`src/rtl/adder_stream_fifo.sv`:
```
// Streaming add/subtract unit. Each accepted operand pair produces a WIDTH+1 bit result,
// which is held in a DEPTH-entry FIFO until the consumer takes it.
module adder_stream_fifo #(
    parameter int unsigned WIDTH = 8,
    parameter int unsigned DEPTH = 4,
    parameter int unsigned CW    = $clog2(DEPTH + 1)
) (
    input  logic             clk,
    input  logic             rstn,
    input  logic             valid_i,
    output logic             ready_i,
    input  logic [WIDTH-1:0] data1_i,
    input  logic [WIDTH-1:0] data2_i,
    input  logic             op_i,
    output logic             valid_o,
    input  logic             ready_o,
    output logic [WIDTH:0]   data_out_o,
    output logic [CW-1:0]    count_o
);

    localparam int unsigned   PW        = $clog2(DEPTH);
    localparam logic [CW-1:0] FullCount = CW'(DEPTH);
    localparam logic [PW-1:0] LastPtr   = PW'(DEPTH - 1);

    logic [WIDTH:0]  mem_q [DEPTH];
    logic [PW-1:0]   wr_ptr_q, wr_ptr_d;
    logic [PW-1:0]   rd_ptr_q, rd_ptr_d;
    logic [CW-1:0]   count_q, count_d;

    logic [WIDTH:0]  opnd_a, opnd_b, result;
    logic            full, empty, push, pop;

    function automatic logic [PW-1:0] ptr_next(input logic [PW-1:0] ptr);
        return (ptr == LastPtr) ? '0 : ptr + PW'(1);
    endfunction

    // Zero-extension makes the MSB carry-out for add and borrow for subtract.
    always_comb begin
        opnd_a = {1'b0, data1_i};
        opnd_b = {1'b0, data2_i};
        result = op_i ? (opnd_a - opnd_b) : (opnd_a + opnd_b);
    end

    always_comb begin
        full    = (count_q == FullCount);
        empty   = (count_q == '0);
        ready_i = rstn && !full;
        valid_o = rstn && !empty;
        push    = valid_i && ready_i;
        pop     = valid_o && ready_o;
        count_o = rstn ? count_q : '0;
    end

    always_comb begin
        wr_ptr_d = wr_ptr_q;
        rd_ptr_d = rd_ptr_q;
        count_d  = count_q;
        if (push) begin
            wr_ptr_d = ptr_next(wr_ptr_q);
        end
        if (pop) begin
            rd_ptr_d = ptr_next(rd_ptr_q);
        end
        case ({push, pop})
            2'b10:   count_d = count_q + CW'(1);
            2'b01:   count_d = count_q - CW'(1);
            default: count_d = count_q;
        endcase
    end

    always_ff @(posedge clk) begin
        if (!rstn) begin
            wr_ptr_q <= '0;
            rd_ptr_q <= '0;
            count_q  <= '0;
        end else begin
            wr_ptr_q <= wr_ptr_d;
            rd_ptr_q <= rd_ptr_d;
            count_q  <= count_d;
        end
    end

    // Storage needs no reset; entries are only observed once the count covers them.
    always_ff @(posedge clk) begin
        if (push) begin
            mem_q[wr_ptr_q] <= result;
        end
    end

    assign data_out_o = mem_q[rd_ptr_q];

endmodule
```
`config.mk`:
```
export PLATFORM = ihp-sg13g2
export DESIGN_NAME = adder_stream_fifo
export DESIGN_NICKNAME = d
export VERILOG_FILES = /design/src/rtl/adder_stream_fifo.sv
export SDC_FILE = /design/constraint.sdc
export NUM_CORES = 1
export LEC_CHECK = 0
export ABC_AREA = 0
export BUFFER_PORTS_ARGS = -buffer_cell sg13g2_buf_2
export CORE_MARGIN = 20
export CORE_UTILIZATION = 35
export CTS_BUF_LIST = sg13g2_buf_8
export DETAILED_ROUTE_END_ITERATION = 16
export HOLD_SLACK_MARGIN = 0.06
export PLACE_DENSITY = 0.53
export SYNTH_ARGS = -nofsm -noshare
export SYNTH_HDL_FRONTEND = slang
export SYNTH_SLANG_ARGS = --single-unit
```
`constraint.sdc`:
```
create_clock -name clk -period 2.53 [get_ports clk]
set_clock_uncertainty 0.1 [all_clocks]
set_input_delay 0.759 -clock clk [delete_from_list [all_inputs] [get_ports clk]]
set_output_delay 0.759 -clock clk [all_outputs]
set_load 0.05 [all_outputs]
```
==> Word level (Yosys, flattened, before mapping) <==
Memories as Yosys holds them, arrays and structs flattened. A register that Yosys moved wholly into a read port is not among the register bits.
Cells that the tools add are included.
{ "word_totals": {"regBits": 7, "ramBits": 36, "input_bits": 21, "out_inout_bits": 14, "memories": 1} }
{ "op_classes": {"addsub": 6, "n_eq_ne": 5, "mux": 9, "n_reduce_logical": 8} }
{ "memory_table": {"columns": ["memory", "depth", "width", "read_ports", "rd_clocked_by_memory_dff", "wr", "line_no", "text"], "rows": [
  ["mem_q", 4, 9, 1, 1, 1, "25", "logic [WIDTH:0] mem_q [DEPTH];"]
]} }
{ "ops": {"columns": ["cell", "count"], "rows": [
  ["$add 8x8->9", 1],
  ["$mux 9", 1],
  ["$sub 8x8->9", 1],
  ["$mux 2", 4],
  ["$eq 2x2->1 const B", 3],
  ["$pmux 3 s2", 1],
  ["$add 2x1->2 const B", 2],
  ["$logic_and 1x1->1", 4],
  ["$add 3x1->3 const B", 1],
  ["$eq 3x3->1 const B", 1],
  ["$logic_not 3->1", 1],
  ["$mux 3", 1],
  ["$sub 3x1->3 const B", 1],
  ["$eq 2x1->1 const B", 1],
  ["$logic_not 1->1", 2],
  ["$mux 1", 2],
  ["$reduce_bool 2->1", 1]
]} }

==> Longest topological paths before layout <==
Gate-level depths: netlist of the first run.
{ "logic_depth": {"word_depth": 6, "mapped_depth": 10} }

==> Worst setup path after synthesis of the first run <==
No wires, ideal clock.
{ "synth_path": {"kind": "input to register", "start": "input port rstn", "end": "memory mem_q[0][8] (netlist bit)", "setup_time_ps": 117, "arrival_time_ps": 2112, "path_slack_ps": 200, "cell_stages": 9, "cell_sequence": "inv_1 a21oi_1 and2_1 buf_1 nor2b_1 nor2b_1 o21ai_1 a21oi_1 a21o_1"} }
{ "synth_between": {"elab_chain_len": 4} }
{ "synth_rtl": {"columns": ["element", "line_no", "text"], "rows": [
  ["start, declared", "9", "input logic rstn,"],
  ["$logic_and 1x1->1", "47", "ready_i = rstn && !full;"],
  ["net ready_i", "11", "output logic ready_i,"],
  ["$logic_and 1x1->1", "49", "push = valid_i && ready_i;"],
  ["$mux 1", "85", "if (push) begin"],
  ["$mux 1 (not written as such)", "86", "mem_q[wr_ptr_q] <= result;"],
  ["end, declared", "25", null]
]} }
The timed path passes the listed nets, and every way through them passes these cells.

==> Worst setup path after layout of the first run <==
{ "layout_path": {"start": "input port op_i", "end": "memory mem_q[0][8] (netlist bit)"} }
{ "layout_between": {"elab_chain_len": 1} }
{ "layout_rtl": {"columns": ["element", "line_no", "text"], "rows": [
  ["start, declared", "14", "input logic op_i,"],
  ["$mux 9", "41", "result = op_i ? (opnd_a - opnd_b) : (opnd_a + opnd_b);"]
]} }
No other way between the ends.

==> results of run 1 <==
==> cell usage after synthesis <==
| cell type | instances |
|---|---|
| or4_1 | 2 |
| inv_1 | 14 |
| nand2_2 | 1 |
| and3_1 | 1 |
| nor3_1 | 3 |
| a21oi_1 | 20 |
| a221oi_1 | 3 |
| nor2_2 | 1 |
| xor2_1 | 7 |
| mux2_1 | 8 |
| nor4_1 | 3 |
| nand2_1 | 38 |
| nor2b_1 | 8 |
| o21ai_1 | 40 |
| xnor2_1 | 18 |
| and2_1 | 7 |
| or3_1 | 2 |
| mux4_1 | 9 |
| nand2b_1 | 2 |
| and4_1 | 1 |
| buf_8 | 1 |
| nand3_1 | 1 |
| a21o_1 | 5 |
| tiehi | 1 |
| dfrbpq_1 | 45 |
| nor2_1 | 23 |
| or2_1 | 2 |
| a22oi_1 | 3 |
| buf_1 | 10 |
==> path summary, 6_finish.rpt <==
| kind | from | endpoint | slack [ns] |
|---|---|---|---|
| hold reg to reg | mem_q[1][5] | mem_q[1][5] | 0.18 |
| setup reg to reg | count_q[0] | mem_q[0][8] | 0.84 |
| setup / recovery | op_i | mem_q[0][8] | 0.25 |
| hold / removal | mem_q[1][5] | mem_q[1][5] | 0.18 |
==> logic make-up after synthesis <==
family,count (synthesis),share of synthesized area [%]
AOI/OAI and AO/OA,71,14.5
xor gates and xnor gates,25,7.71
buffers and inverters,25,3.66
DFF,45,46.8
muxes,17,10.4
other,1,0.154
and+or+nand+nor,95,16.7
==> sequential cells by signal, summed over array words and instances, names as in the netlist, named ones only <==
| signal | cells |
|---|---|
| wr_ptr_q | 2 |
| count_q | 3 |
| mem_q | 36 |
| rd_ptr_q | 2 |
==> layout make-up <==
class	instances	area, um2	area share [%]
clock buffer	9	212	3.81
clock inverter	3	16.3	0.293
inverter	14	76.2	1.37
multi-input combinational	208	2320	41.7
sequential	45	2200	39.6
tie	45	327	5.87
timing repair buffer	48	410	7.36
==> critical path: cells and delay by family <==
kind	cells	cell delay, ns
compound gates	6	0.76
buf+inv	3	0.37
simple gates	2	0.35
==> metal layers <==
| metal | wire length (um) | vias to the layer above | part of all wire (%) | track usage (%) |
|---|---|---|---|---|
| Metal1 | - | 1147 | - | - |
| Metal5 | 0 | - | 0 | 0 |
| Metal2 | 3930 | 889 | 50 | 10.5 |
| Metal3 | 3950 | 4 | 50 | 8.55 |
| Metal4 | 22 | 0 | 0.28 | 0 |
==> where the power goes <==
group	total, mW	switching, mW	internal [mW]
Sequential	1.23	0.0557	1.18
Clock	0.445	0.180	0.265
Combinational	0.403	0.234	0.169
==> layout by cell type, fill, tap and decap left out <==
master | netlist | layout
and3_1 | 1 | 1
nand2b_1 | 2 | 2
dfrbpq_1 | 45 | 45
and4_1 | 1 | 1
nor2_1 | 23 | 23
nor3_1 | 3 | 3
tiehi | 1 | 45
nor2b_1 | 8 | 8
buf_2 | 0 | 34
or2_1 | 2 | 2
nand3_1 | 1 | 1
or4_1 | 2 | 2
nor4_1 | 3 | 3
mux2_1 | 8 | 8
a221oi_1 | 3 | 3
inv_1 | 14 | 17
a21oi_1 | 20 | 20
or3_1 | 2 | 2
mux4_1 | 9 | 9
nand2_2 | 1 | 1
and2_1 | 7 | 7
a21o_1 | 5 | 5
a22oi_1 | 3 | 3
nand2_1 | 38 | 38
o21ai_1 | 40 | 40
xor2_1 | 7 | 7
buf_1 | 10 | 14
xnor2_1 | 18 | 18
buf_8 | 1 | 9
nor2_2 | 1 | 1
==> metrics by stage <==
step | total power [mW] | std cells
6_report | 2.08 | 372
5_1_grt | 2.18 | 372
4_1_cts | 2.10 | 372
3_5_place_dp | 1.65 | 360
3_3_place_gp | 1.65 | 360
2_1_floorplan | 1.53 | 323
==> flow_metrics.tcl, run 1 <==
set metrics [dict create \
    run_status "finished, final reports clean" \
    antenna_left 0 \
    synthCells 279 \
    fin_nets 392 \
    dieArea_um2 24300 \
    clk_pin_slew_ns 0.03 \
    final_area_um2 5570 \
    die_w_um 156 \
    synth-seq-cells 45 \
    startpoint_type "input port" \
    crit_type "in -> reg" \
    tns_ns 0 \
    timing.fmax_mhz 439 \
    worstPathRequired_ns 2.49 \
    htree_levels 3 \
    post-route-period-util_pct 90.0 \
    period_minus_slack_ns 2.28 \
    insertedDiodeCount 0 \
    cts-root-buf "buf_8" \
    cts_buffer_depth 2 \
    slowest_delay_ns 0.29 \
    ios 35 \
    max_cap_viol_count 0 \
    peakVddDrop_uv 4820 \
    areaGrowthSynthToFinish_pct 18.3 \
    post_dp_cell_area_um2 5340 \
    wl_per_cell_um 21.2 \
    syn_area_um2 4710 \
    port_buffers 34 \
    synth_seq_area_share_pct 46.8 \
    whs_ns 0.182 \
    cts_tree "done" \
    grt_max_degree 9 \
    critPathSlowestCell "or4_1" \
    final_hold_viol_count 0 \
    powerDensity_nw_per_um2 373 \
    hold_depth 2 \
    hold_buffers 0 \
    die_height_um 156 \
    cts_made_buffers 9 \
    cp-end-kind "flop" \
    drc_errors 0 \
    fin_util_pct 43.9 \
    yosysWarnings 1 \
    taps 0 \
    cp.arrival_ns 2.23 \
    start_util_pct 37.1 \
    antenna_found_initial 0 \
    place_hpwl_mm 6.28 \
    clock-sinks 45 \
    row_count 29 \
    clkLatencyLatePin_ns 0.17 \
    place_congestion 0.501 \
    core-area_um2 12700 \
    grt_pass1_wl_mm 12.8 \
    r2r_cells 8 \
    syn_avg_cell_area_um2 16.9 \
    synth.largest_area_cell "dfrbpq_1" \
    worst_pin_slew_ns 0.421 \
    gr-total-overflow 0 \
    first_pass_iters 4 \
    grt.total_usage_pct 4.71 \
    cts_resized 0 \
    grt_pass1_vias 2232 \
    rsz0062_at_grt "false" \
    totalWireLength_mm 7.90 \
    setup_viol 0 \
    first_iter_violations 44 \
    drv_slew 0 \
    drive_gt1_share_pct 12.1 \
    synthDistinctLibCells 29 \
    slew_headroom_pct 83.2 \
    drv_fanout 0 \
    crit_chain "buf_2 > buf_1 > nor2_1 > a221oi_1 > a221oi_1 > buf_1 > o21ai_1 > a22oi_1 > or4_1 > a21oi_1 > a21o_1" \
    pre_cts_ws_ns 0.0489 \
    fillers 798 \
    cts_setup_buffers 0 \
    timing.final.ws_setup_ns 0.252 \
    synth.area.top_cells "dfrbpq_1 (47%), o21ai_1 (7.7%), mux4_1 (7.3%), nand2_1 (5.9%), xnor2_1 (5.6%)" \
    vias_per_cell 5.48 \
    vias 2040 \
    hp-class "reg -> reg" \
    crit_fanout 8 \
    p_leak_nw 463 \
    synth_top_area_share_pct 46.8 \
]
Power figures use the tool's default switching activity.
==> run 2, diff against run 1 <==
--- a/config.mk
+++ b/config.mk
@@ -7,6 +7,7 @@
 export LEC_CHECK = 0
 export ABC_AREA = 0
 export BUFFER_PORTS_ARGS = -buffer_cell sg13g2_buf_2
+export CORE_ASPECT_RATIO = 0.9
 export CORE_MARGIN = 20
 export CORE_UTILIZATION = 35
 export CTS_BUF_LIST = sg13g2_buf_8
==> run 2 against run 1 <==
Net effect: first-iteration DRC count rose by 130%; die area barely moved; cell count fell by 0.27%; critical endpoint is now mem_q[3][8]; utilization shrank 0.82 points.
==> flow_metrics.tcl, run 2 (synthesis results as in run 1) <==
set metrics [dict create \
    run_status "finished, final reports clean" \
    max_cap_viol_count 0 \
    grt.total_usage_pct 4.76 \
    drive_gt1_share_pct 12.1 \
    grt_pass1_vias 2210 \
    row_count 28 \
    final_cells 371 \
    dieArea_um2 24300 \
    hold_buffers 0 \
    r2r_slack_ns 0.87 \
    drv_fanout 0 \
    cts-root-buf "buf_8" \
    cp.arrival_ns 2.24 \
    critPathSlowestCell "or4_1" \
    cts_setup_buffers 0 \
    powerDensity_nw_per_um2 375 \
    crit_chain "buf_2 > or3_1 > a221oi_1 > or2_1 > nand2_1 > o21ai_1 > o21ai_1 > or4_1 > a21oi_1 > a21o_1" \
    fin_nets 391 \
    worstPathRequired_ns 2.49 \
    largestRegisters "mem_q (36), count_q (3)" \
    period_minus_slack_ns 2.28 \
    taps 0 \
    cts_resized 0 \
    vias 2094 \
    areaGrowthSynthToFinish_pct 18.2 \
    fin_total_pwr_mw 2.08 \
    final_hold_viol_count 0 \
    grt_max_degree 9 \
    post-route-period-util_pct 90.2 \
    htree_levels 3 \
    gr-total-overflow 0 \
    critPathLaunch "data2_i[1]" \
    final_cell_mix "dfrbpq_1 (45), tiehi (45), o21ai_1 (40)" \
    r2r_start "count_q[0]" \
    insertedDiodeCount 0 \
    cts_tree "done" \
    port_buffers 34 \
    hp-class "reg -> reg" \
    crit_type "in -> reg" \
    first_iter_violations 103 \
    largest_register "mem_q" \
    drv_slew 0 \
    antenna_left 0 \
    rsz0062_at_grt "false" \
    place_congestion 0.508 \
    hp-start "mem_q[2][0]" \
    peakVddDrop_uv 5240 \
    clkLatencyLatePin_ns 0.17 \
    antenna_found_initial 0 \
    largest_reg_flops 36 \
    crit_fanout 8 \
    clk_pin_slew_ns 0.03 \
    startpoint_type "input port" \
    slowest_delay_ns 0.29 \
    p_leak_nw 482 \
    ios 35 \
    drc_errors 0 \
    dpl.cell_count 359 \
    worst_path_most_repeated_cell "o21ai_1" \
    totalWireLength_mm 8.11 \
    setup_viol 0 \
    die_height_um 150 \
    tns_ns 0 \
    timing.fmax_mhz 438 \
    clock-sinks 45 \
    place_hpwl_mm 6.46 \
    core-area_um2 12900 \
    start_util_pct 36.5 \
    wl_per_cell_um 21.9 \
    cts_made_buffers 9 \
    cts_buffer_depth 2 \
    cp-end-kind "flop" \
    worst_pin_slew_ns 0.414 \
    vias_per_cell 5.64 \
    first_pass_iters 4 \
    grt_pass1_wl_mm 12.9 \
    slew_headroom_pct 83.5 \
    die_w_um 162 \
    fillers 799 \
]
run 2: changes by cell type in the layout (fill, tap and decap cells not counted):
cell,delta
buf_1,-1
run 2: layout make-up:
class	instances	area, um2	area share, %
clock buffer	9	212	3.82
clock inverter	3	16.3	0.294
inverter	14	76.2	1.37
multi-input combinational	208	2320	41.8
sequential	45	2200	39.6
tie	45	327	5.87
timing repair buffer	47	403	7.24
run 2: path summary, 6_finish.rpt:
check,end,cells past startpoint
min reg2reg,mem_q[2][0],2
min,mem_q[2][0],2
max reg2reg,mem_q[0][8],8
max,mem_q[3][8],10
run 2: metrics by stage:
step	setup WS (ns)	util [%]	hold WS, ns	area [um2]
after detailed placement	0.0725	41.3	0.178	5330
after CTS	0.255	43.1	0.186	5560
after global routing	0.117	43.1	0.199	5560
after floorplan	0.200	-	0.162	5030
final	0.249	43.1	0.186	5560
after global placement	0.0985	41.3	0.173	5330
run 2: per-layer routing:
layer	global-route usage [%]	share of wire, %	routed length (um)
Metal2	11.3	52	4210
Metal4	0	0.56	45
Metal5	0	0	0
Metal3	8.13	48	3860
run 2: where the power goes:
group | total, mW | internal [mW] | switching, mW
combinational | 0.404 | 0.168 | 0.236
clock | 0.447 | 0.265 | 0.182
sequential | 1.23 | 1.18 | 0.0570
run 2: critical path, delay by kind of cell:
kind	cells	cell delay, ns
AOI/OAI and AO/OA	5	0.73
buffers and inverters	1	0.10
and+or+nand+nor	4	0.65
